--- config.mk ---
export PLATFORM = ihp-sg13g2
export DESIGN_NAME = rr_request_scheduler
export DESIGN_NICKNAME = d
export VERILOG_FILES = /design/src/rtl/rr_request_scheduler.sv
export SDC_FILE = /design/constraint.sdc
export NUM_CORES = 1
export LEC_CHECK = 0
export ABC_AREA = 0
export ABC_CLOCK_PERIOD_IN_PS = 4000
export BUFFER_PORTS_ARGS = -buffer_cell sg13g2_buf_2
export CAP_MARGIN = 20
export CORE_MARGIN = 24
export CORE_UTILIZATION = 30
export DETAILED_ROUTE_END_ITERATION = 16
export GPL_TIMING_DRIVEN = 1
export HOLD_SLACK_MARGIN = 0.02
export PLACE_DENSITY_LB_ADDON = 0.3
export SLEW_MARGIN = 40
export SYNTH_ARGS = -nofsm -noshare
export SYNTH_HDL_FRONTEND = slang
export SYNTH_SLANG_ARGS = --single-unit
--- constraint.sdc ---
create_clock -name i_clk -period 4 [get_ports i_clk]
set_input_delay 0.8 -clock i_clk [delete_from_list [all_inputs] [get_ports i_clk]]
set_output_delay 0.8 -clock i_clk [all_outputs]
set_load 0.02 [all_outputs]
--- src/rtl/rr_request_scheduler.sv ---
// -----------------------------------------------------------------------------
// rr_request_scheduler
//
// Round-robin scheduler that shares one display/LED resource between up to
// N_REQ requesters. One requester holds the grant at a time, for at most
// HOLD_CYCLES cycles. After every grant there is exactly one idle (GAP) cycle
// before the next arbitration. Round-robin order keeps low-numbered
// requesters from starving the others, which a fixed-priority encoder would
// allow.
//
// Ports
//   i_clk          in   1      system clock, rising edge
//   i_reset        in   1      asynchronous, active-low reset
//   i_req          in   N_REQ  request levels, bit i = requester i
//   i_release      in   1      button level; a rising edge ends a grant early
//   o_grant        out  N_REQ  one-hot grant (registered)
//   o_grant_idx    out  IDX_W  index of granted requester (registered)
//   o_grant_valid  out  1      high while a grant is active (registered)
// -----------------------------------------------------------------------------
module rr_request_scheduler #(
  parameter int N_REQ       = 8,
  parameter int HOLD_CYCLES = 1000,
  parameter int IDX_W       = 4
) (
  input  logic             i_clk,
  input  logic             i_reset,
  input  logic [N_REQ-1:0] i_req,
  input  logic             i_release,
  output logic [N_REQ-1:0] o_grant,
  output logic [IDX_W-1:0] o_grant_idx,
  output logic             o_grant_valid
);

  localparam int CNT_W = (HOLD_CYCLES > 1) ? $clog2(HOLD_CYCLES) : 1;

  typedef enum logic [1:0] {
    ST_IDLE  = 2'd0,
    ST_GRANT = 2'd1,
    ST_GAP   = 2'd2
  } state_t;

  state_t           r_state;
  logic [IDX_W-1:0] r_ptr;
  logic [CNT_W-1:0] r_cnt;
  logic             r_rel_q;
  logic [N_REQ-1:0] r_grant;
  logic [IDX_W-1:0] r_grant_idx;
  logic             r_grant_valid;

  logic             w_found;
  logic [IDX_W-1:0] w_win;
  logic [N_REQ-1:0] w_onehot;
  logic             w_req_held;
  logic             w_rel_edge;
  logic             w_end;
  logic [IDX_W-1:0] w_ptr_next;

  // Round-robin search: first set request at r_ptr, r_ptr+1, ... (mod N_REQ).
  // The loop runs from the farthest offset down to offset 0, so the nearest
  // hit is the last one written and wins.
  always_comb begin : arb_comb
    logic [31:0]      v_pos;
    logic [N_REQ-1:0] v_sh;
    w_found = 1'b0;
    w_win   = {IDX_W{1'b0}};
    v_pos   = 32'd0;
    v_sh    = {N_REQ{1'b0}};
    for (int k = N_REQ - 1; k >= 0; k--) begin
      v_pos = 32'(r_ptr) + 32'(k);
      if (v_pos >= 32'(N_REQ)) begin
        v_pos = v_pos - 32'(N_REQ);
      end else begin
        v_pos = v_pos;
      end
      v_sh = i_req >> v_pos;
      if (v_sh[0]) begin
        w_found = 1'b1;
        w_win   = v_pos[IDX_W-1:0];
      end else begin
        w_found = w_found;
      end
    end
  end

  assign w_onehot   = {{(N_REQ-1){1'b0}}, 1'b1} << w_win;
  // The grant is one-hot, so masking i_req with it reads i_req[w].
  assign w_req_held = |(i_req & r_grant);
  assign w_rel_edge = i_release & ~r_rel_q;
  // Any combination of the three end conditions gives a single termination.
  assign w_end      = (r_cnt == {CNT_W{1'b0}}) | ~w_req_held | w_rel_edge;
  assign w_ptr_next = (r_grant_idx == IDX_W'(N_REQ - 1)) ? {IDX_W{1'b0}}
                    : r_grant_idx + {{(IDX_W-1){1'b0}}, 1'b1};

  // Scheduler FSM with registered grant outputs and release edge tracking.
  always_ff @(posedge i_clk or negedge i_reset) begin
    if (!i_reset) begin
      r_state       <= ST_IDLE;
      r_ptr         <= {IDX_W{1'b0}};
      r_cnt         <= {CNT_W{1'b0}};
      r_rel_q       <= 1'b0;
      r_grant       <= {N_REQ{1'b0}};
      r_grant_idx   <= {IDX_W{1'b0}};
      r_grant_valid <= 1'b0;
    end else begin
      r_rel_q <= i_release;
      case (r_state)
        ST_IDLE, ST_GAP: begin
          if (w_found) begin
            r_grant       <= w_onehot;
            r_grant_idx   <= w_win;
            r_grant_valid <= 1'b1;
            r_cnt         <= CNT_W'(HOLD_CYCLES - 1);
            r_state       <= ST_GRANT;
          end else begin
            r_grant       <= {N_REQ{1'b0}};
            r_grant_idx   <= {IDX_W{1'b0}};
            r_grant_valid <= 1'b0;
            r_state       <= ST_IDLE;
          end
        end
        ST_GRANT: begin
          if (w_end) begin
            r_grant       <= {N_REQ{1'b0}};
            r_grant_idx   <= {IDX_W{1'b0}};
            r_grant_valid <= 1'b0;
            r_cnt         <= {CNT_W{1'b0}};
            r_ptr         <= w_ptr_next;
            r_state       <= ST_GAP;
          end else begin
            r_cnt         <= r_cnt - {{(CNT_W-1){1'b0}}, 1'b1};
          end
        end
        default: begin
          r_grant       <= {N_REQ{1'b0}};
          r_grant_idx   <= {IDX_W{1'b0}};
          r_grant_valid <= 1'b0;
          r_cnt         <= {CNT_W{1'b0}};
          r_state       <= ST_IDLE;
        end
      endcase
    end
  end

  assign o_grant       = r_grant;
  assign o_grant_idx   = r_grant_idx;
  assign o_grant_valid = r_grant_valid;

endmodule

==> impl_results.md, run 1 <==
- Clock sink count: 27
- Worst IR Drop VDD: 0.00193 V
- Synth Cell Area: 4380 um2
- CTS Buf Count: 5
- Register-to-register setup slack: 1.52 ns
- Clock Skew: 0.00416 ns
- DP Worst Slack: 1.38 ns
- Vias in the first global route: 2,205
- Post-route setup TNS: 0 ns
- Die Span X: 169 um
- Resized Gates After CTS: 0
- Max-slew violation count: 0
- Post-detail-place hpwl: 6800 um
- Worst Slack Setup Final: 1.52 ns
- Syn Area/Cell: 15.7 um2
- Tightest Pin Transition: 0.469 ns
- Clock-pin slew on the worst setup and hold paths: 0.05 ns
- Fill cell count: 981
- CTS hold repair buffers: 0
- Core footprint: 14,100 um2
- Critical path fanouts, max: 8
- Pleak: 611 nW
- 1st-iter DRT viols: 125
- Pre-antenna DRT Iters: 4
- I/O pins: 24
- CP Capture Type: flip-flop
- DP Area: 4400 um2
- Largest net degree at the start of global routing: 9
- Share of layout cells above drive strength 1: 0.117
- RSZ-0062 raised after global routing: no
- Post-CTS Setup Bufs: 0
- DR WL/cell: 26.7 um
- H-tree depth: 2
- Net Count, Synth: 291
- Worst skew pair latency: 0.20 ns
- Power per cell area: 334 nW/um2
- Height of the chip: 169 um
- Final Hold Viols: 0
- CTS tree: done
- Critical path arrival: 2.55 ns
- Die ar.: 28,500 um2
- # diodes: 0
- First-pass GRT wire length: 13,800 um
- Area grow syn2layout: 2.15%
- Minimum clock period: 2.48 ns
- Via count: 2,138
- Routed WL: 8440 um
- Antenna violations before repair: 0
- Max Cap Viol: 0
- # setup viols final: 0
- Port bufs: 22
- Library cells used by synthesis: 35
- Max frequency: 404 MHz
- Top post-synthesis cells by count: o21ai_1, nand2_1, dfrbpq_1
- Initial Util: 0.310
- Period utilisation layout: 0.620
- Post-route ant nets: 0
- Clock root cell: buf_4
- Total power: 1.49 mW
- Hold Path Class: flip-flop to flip-flop
- Ys Warns: 1
- WS Path Type: flip-flop to flip-flop
- Routability Congestion: 0.504
- Layout Nets: 328
- Total grt overflow: 0
- Final core utilization: 0.317
- CP Data Required Time: 4.07 ns
- Drt via density: 6.77
- Most frequent cell after synthesis: o21ai_1
- Cell accounting for the most synthesized area: dfrbpq_1
- Mapped Cells: 280
- Relative slew slack: 0.813
- Crit start category: flip-flop
- Top cell type's share of synthesized area: 0.302
- Status: completed
- GRT Total Usage: 0.0407
- Synth area leaders: dfrbpq_1, mux4_1, o21ai_1, mux2_1, nand2_1
- TAP cells: 0
- Max-fanout violation count: 0
- Max clock buf depth: 2
- DRC: 0
- Row cnt: 31
- Post-synthesis sequential area ratio: 0.302
- Yosys reg bits: 27
- Fin area: 4480 um2
- Predominant post-synthesis flop cell: dfrbpq_1
## routing by layer
metal | up-vias | global-route usage | routed length (um)
Metal5 | - | 0 | 0
Metal2 | 991 | 0.0939 | 4230
Metal4 | 0 | 0 | 51
Metal3 | 22 | 0.0713 | 4160
Metal1 | 1125 | - | -
## report_power, final
group / internal (mW) / switching (mW)
Clock: 0.0470 / 0.0564
Sequential: 0.502 / 0.0671
Combinational: 0.372 / 0.450
Total: 0.921 / 0.573
## flip-flops by register name, summed over array words and instances (netlist names)
register,flops
r_cnt,10
o_grant,8
r_ptr,3
r_state,2
r_rel_q,1
o_grant_idx,3
## final cells by class
cell class	instances	area [um2]	share of cell area
multi-input cells	214	2550	0.571
inverters	15	88.9	0.0199
flip-flops and latches	27	1320	0.295
repair buffers	53	426	0.0952
clock inverters	1	5.44	0.00122
clock buffers	5	72.6	0.0162
tie cells	1	7.26	0.00162
## placed cells by master (no fill, tap or decap)
master | synthesis | routed
a21o_1 | 6 | 6
a21oi_1 | 15 | 15
a221oi_1 | 6 | 6
a22oi_1 | 9 | 9
and2_1 | 5 | 5
and4_1 | 2 | 2
buf_1 | 4 | 30
buf_2 | 10 | 23
buf_4 | 1 | 5
dfrbpq_1 | 27 | 27
inv_1 | 11 | 12
inv_2 | 4 | 4
mux2_1 | 12 | 12
mux4_1 | 14 | 14
nand2_1 | 28 | 28
nand2_2 | 1 | 1
nand2b_1 | 7 | 7
nand2b_2 | 2 | 2
nand3_1 | 7 | 7
nand3b_1 | 3 | 3
nand4_1 | 5 | 5
nor2_1 | 17 | 17
nor2_2 | 1 | 1
nor2b_1 | 4 | 4
nor3_1 | 8 | 8
nor3_2 | 1 | 1
nor4_1 | 7 | 7
o21ai_1 | 42 | 42
or2_1 | 4 | 4
or4_1 | 3 | 3
tielo | 1 | 1
xnor2_1 | 2 | 2
xor2_1 | 3 | 3
## final timing paths
path                       depth (start not counted)  startpoint             end
min in group asynchronous                          1     i_reset      o_grant[0]
setup / recovery                                  11    r_ptr[1]        r_cnt[3]
hold / removal                                     2    r_cnt[3]        r_cnt[3]
max in group asynchronous                          3     i_reset  o_grant_idx[2]
hold reg to reg                                    2    r_cnt[3]        r_cnt[3]
setup reg to reg                                  11    r_ptr[1]        r_cnt[3]
## metrics by stage
| step | hold slack, ns | cells |
|---|---|---|
| 2_1_floorplan | 0.261 | 280 |
| 3_3_place_gp | 0.271 | 310 |
| 3_5_place_dp | 0.276 | 310 |
| 4_1_cts | 0.289 | 316 |
| 5_1_grt | 0.310 | 316 |
| 6_report | 0.289 | 316 |
## worst max-delay path, cell delays in order (launching register included)
cell and delay (ns):
dfrbpq_1 0.27, buf_2 0.20, buf_1 0.20, buf_1 0.24, mux4_1 0.33, nor4_1 0.15, or4_1 0.15, nand4_1 0.39
nand2b_2 0.27, o21ai_1 0.06, nand2_1 0.07, o21ai_1 0.04
## cells by family after synthesis
kind of cell / count (synthesis) / synth area share
AND/OR/NAND/NOR: 105 / 0.217
AO/OA/AOI/OAI: 78 / 0.178
buffers and inverters: 38 / 0.114
flip-flops: 27 / 0.302
multiplexers: 26 / 0.171
XOR/XNOR: 5 / 0.0166
other: 1 / 0.00166
No activity file was read; power rests on OpenSTA's default activity.
==> run 2: changes to the inputs <==
--- a/config.mk
+++ b/config.mk
@@ -6,7 +6,7 @@
 export NUM_CORES = 1
 export LEC_CHECK = 0
 export ABC_AREA = 0
-export ABC_CLOCK_PERIOD_IN_PS = 4000
+export ABC_CLOCK_PERIOD_IN_PS = 2300
 export BUFFER_PORTS_ARGS = -buffer_cell sg13g2_buf_2
 export CAP_MARGIN = 20
 export CORE_MARGIN = 24
==> constraint.sdc (replaced) <==
create_clock -name i_clk -period 2.3 [get_ports i_clk]
set_input_delay 0.46 -clock i_clk [delete_from_list [all_inputs] [get_ports i_clk]]
set_output_delay 0.46 -clock i_clk [all_outputs]
set_load 0.02 [all_outputs]
==> run 2 against run 1 <==
Against the previous run:
- clock skew decreased by 0.0025 ns
- sequential power is 72% higher
- die area unchanged
- total power grew 76%
- clock-buffer cell count stayed put
- cell count rose by 1.9%
- utilization rose by 0.33 points
- sequential share of layout area down 0.31 points
- design area rose by 1.1%
- largest cell class unchanged
- largest power group unchanged
- highest routed layer unchanged
==> impl_results.md, run 2 (synthesis gave the netlist of run 1 again) <==
- Wl on Metal2: 4520 um (+7.1%)
- RSZ-0062 raised after global routing: no
- TAP cells: 0 (unchanged)
- Routability Congestion: 0.498 (-1.2%)
- Total grt overflow: 0 (unchanged)
- Critical path fanouts, max: 7 (-1)
- Critical path arrival: 1.98 ns (-0.57 ns)
- DRC: 0 (unchanged)
- Core footprint: 14,100 um2 (unchanged)
- Power per cell area: 581 nW/um2 (+74%)
- DP Area: 4450 um2 (+1.1%)
- Most flops, register: r_cnt
- Hold Path Class: flip-flop to flip-flop
- Hold_ws: 0.299 ns (+0.0103 ns)
- Hold Path Cell Cnt: 2 (unchanged)
- CTS hold repair buffers: 0 (unchanged)
- Tightest Pin Transition: 0.326 ns (-0.144 ns)
- Register-to-register setup slack: 0.43 ns (-1.09 ns)
- 1st-iter DRT viols: 63 (-50%)
- Via count: 2,205 (+3.1%)
- Fill cell count: 949 (-3.3%)
- Die ar.: 28,500 um2 (unchanged)
- I/O pins: 24 (unchanged)
- H-tree depth: 2 (unchanged)
- Status: completed
- Max clock buf depth: 2 (unchanged)
- Final Hold Viols: 0 (unchanged)
- Pint: 1.62 mW (+75%)
- R2r worst-path depth: 8 (-3)
- Most frequent cells in the layout: o21ai_1, buf_1, nand2_1, dfrbpq_1, buf_2
- CTS Buf Count: 5 (unchanged)
- Clock Skew: 0.00167 ns (-0.00249 ns)
- Reg2reg end: o_grant[0]
- Relative slew slack: 0.870 (+0.0574)
- First-pass GRT wire length: 14,300 um (+3.4%)
- Sw Ratio: 0.385 (+0.00183)
- Clock root cell: buf_4
- Total power: 2.63 mW (+76%)
- Max-fanout violation count: 0 (unchanged)
- Routed WL: 9100 um (+7.8%)
- Worst skew pair latency: 0.20 ns (about the same)
- R2r startpoint: r_ptr[0]
- Layout Nets: 334 (+1.8%)
- Area of the multi-input gates: 2550 um2 (unchanged)
- WS Path Type: input pin to flip-flop
- Antenna violations before repair: 0 (unchanged)
- Clock share of power: 0.068 (-0.002)
- WHS Endpoint: r_cnt[5]
- Highest metal layer with signal wires: Metal4
- Period utilisation layout: 0.833
- Largest net degree at the start of global routing: 9 (unchanged)
- Sequential Power Share: 0.372 (-0.009)
- Post-detail-place hpwl: 7160 um (+5.2%)
- Sequential Area: 1320 um2 (unchanged)
- Max reg flops: 10 (unchanged)
- Hold Crit Start: r_cnt[5]
- DR WL/cell: 28.3 um (+5.8%)
- Max Cap Viol: 0 (unchanged)
- Max frequency: 522 MHz
- DP Worst Slack: 0.175 ns (-1.20 ns)
- Row cnt: 31 (unchanged)
- Fin cells: 322 (+1.9%)
- Pre-antenna DRT Iters: 4 (unchanged)
- Share of total power in combinational logic: 0.560 (+0.011)
- Metal3 WL: 4450 um (+7.1%)
- Clock sink count: 27 (unchanged)
- Metal4 WL: 120 um (+140%)
- Most common cell after layout, fill and taps aside: o21ai_1
- Worst IR Drop VDD: 0.00519 V (+170%)
- Placed Instances: 316 (+1.9%)
- GRT Total Usage: 0.0426 (+0.00190)
- # diodes: 0 (unchanged)
- CTS tree: done
- Fin area: 4530 um2 (+1.1%)
- Share of layout cells above drive strength 1: 0.121 (+0.00403)
- Resized Gates After CTS: 0 (unchanged)
- CP Data Required Time: 2.37 ns (-1.70 ns)
- Height of the chip: 169 um (unchanged)
- Worst Slack Setup Final: 0.383 ns (-1.14 ns)
- Clock-pin slew on the worst setup and hold paths: 0.05 ns (about the same)
- CP Capture Type: flip-flop
- Initial Util: 0.310 (unchanged)
- Post-route setup TNS: 0 ns (unchanged)
- Crit start category: input pin
- Post-route ant nets: 0 (unchanged)
- Drt via density: 6.85 (+1.2%)
- Port bufs: 22 (unchanged)
- Area grow syn2layout: 3.23%
- Vias in the first global route: 2,207 (+0.091%)
- Minimum clock period: 1.92 ns
- Pleak: 617 nW (+0.97%)
- Final core utilization: 0.321 (+0.00334)
- Die Span X: 169 um (unchanged)
- Post-CTS Setup Bufs: 0 (unchanged)
- Max-slew violation count: 0 (unchanged)
- # setup viols final: 0 (unchanged)
- Psw: 1.01 mW (+77%)
## run 2: cell types whose count changed in the layout (fill, tap and decap cells not counted)
cell / before / now
buf_1: 30 / 34
buf_2: 23 / 25
## run 2: per-layer routing
layer   vias to the layer above  track usage
Metal1                     1138            -
Metal2                     1022       0.0993
Metal3                       45       0.0738
Metal4                        0            0
Metal5                        -            0
## run 2: how the worst max path moves through the flow
stage / slack [ns] / start / end
2_1_floorplan: 0.63 / i_req[2] / o_grant[0]
4_1_cts: 0.38 / i_req[2] / o_grant[0]
3_3_place_gp: 0.19 / i_req[2] / o_grant[0]
6_report: 0.38 / i_req[2] / o_grant[0]
5_1_grt: 0.23 / i_req[2] / o_grant[0]
3_5_place_dp: 0.17 / i_req[2] / o_grant[0]
## run 2: power by group through the flow
stage / logic (mW) / clock network, mW / registers [mW]
global route: 1.61 / 0.202 / 0.997
floorplan: 1.24 / 0 / 0.993
CTS: 1.46 / 0.185 / 0.982
global placement: 1.45 / 0 / 0.988
detailed placement: 1.46 / 0 / 0.991
finish: 1.47 / 0.178 / 0.979
## run 2: cell type report
cell class	count	share of cell area
Tie cell	1	0.00160
Sequential cell	27	0.292
Clock inverter	1	0.00120
Clock buffer	5	0.0160
Multi-Input combinational cell	214	0.565
Inverter	15	0.0196
Timing Repair Buffer	59	0.105
## run 2: critical path: stages
cell and delay, ns:
buf_2 0.07, buf_1 0.18, mux4_1 0.31, nand4_1 0.13, a221oi_1 0.16, a221oi_1 0.08
o21ai_1 0.31, nand4_1 0.18, o21ai_1 0.11
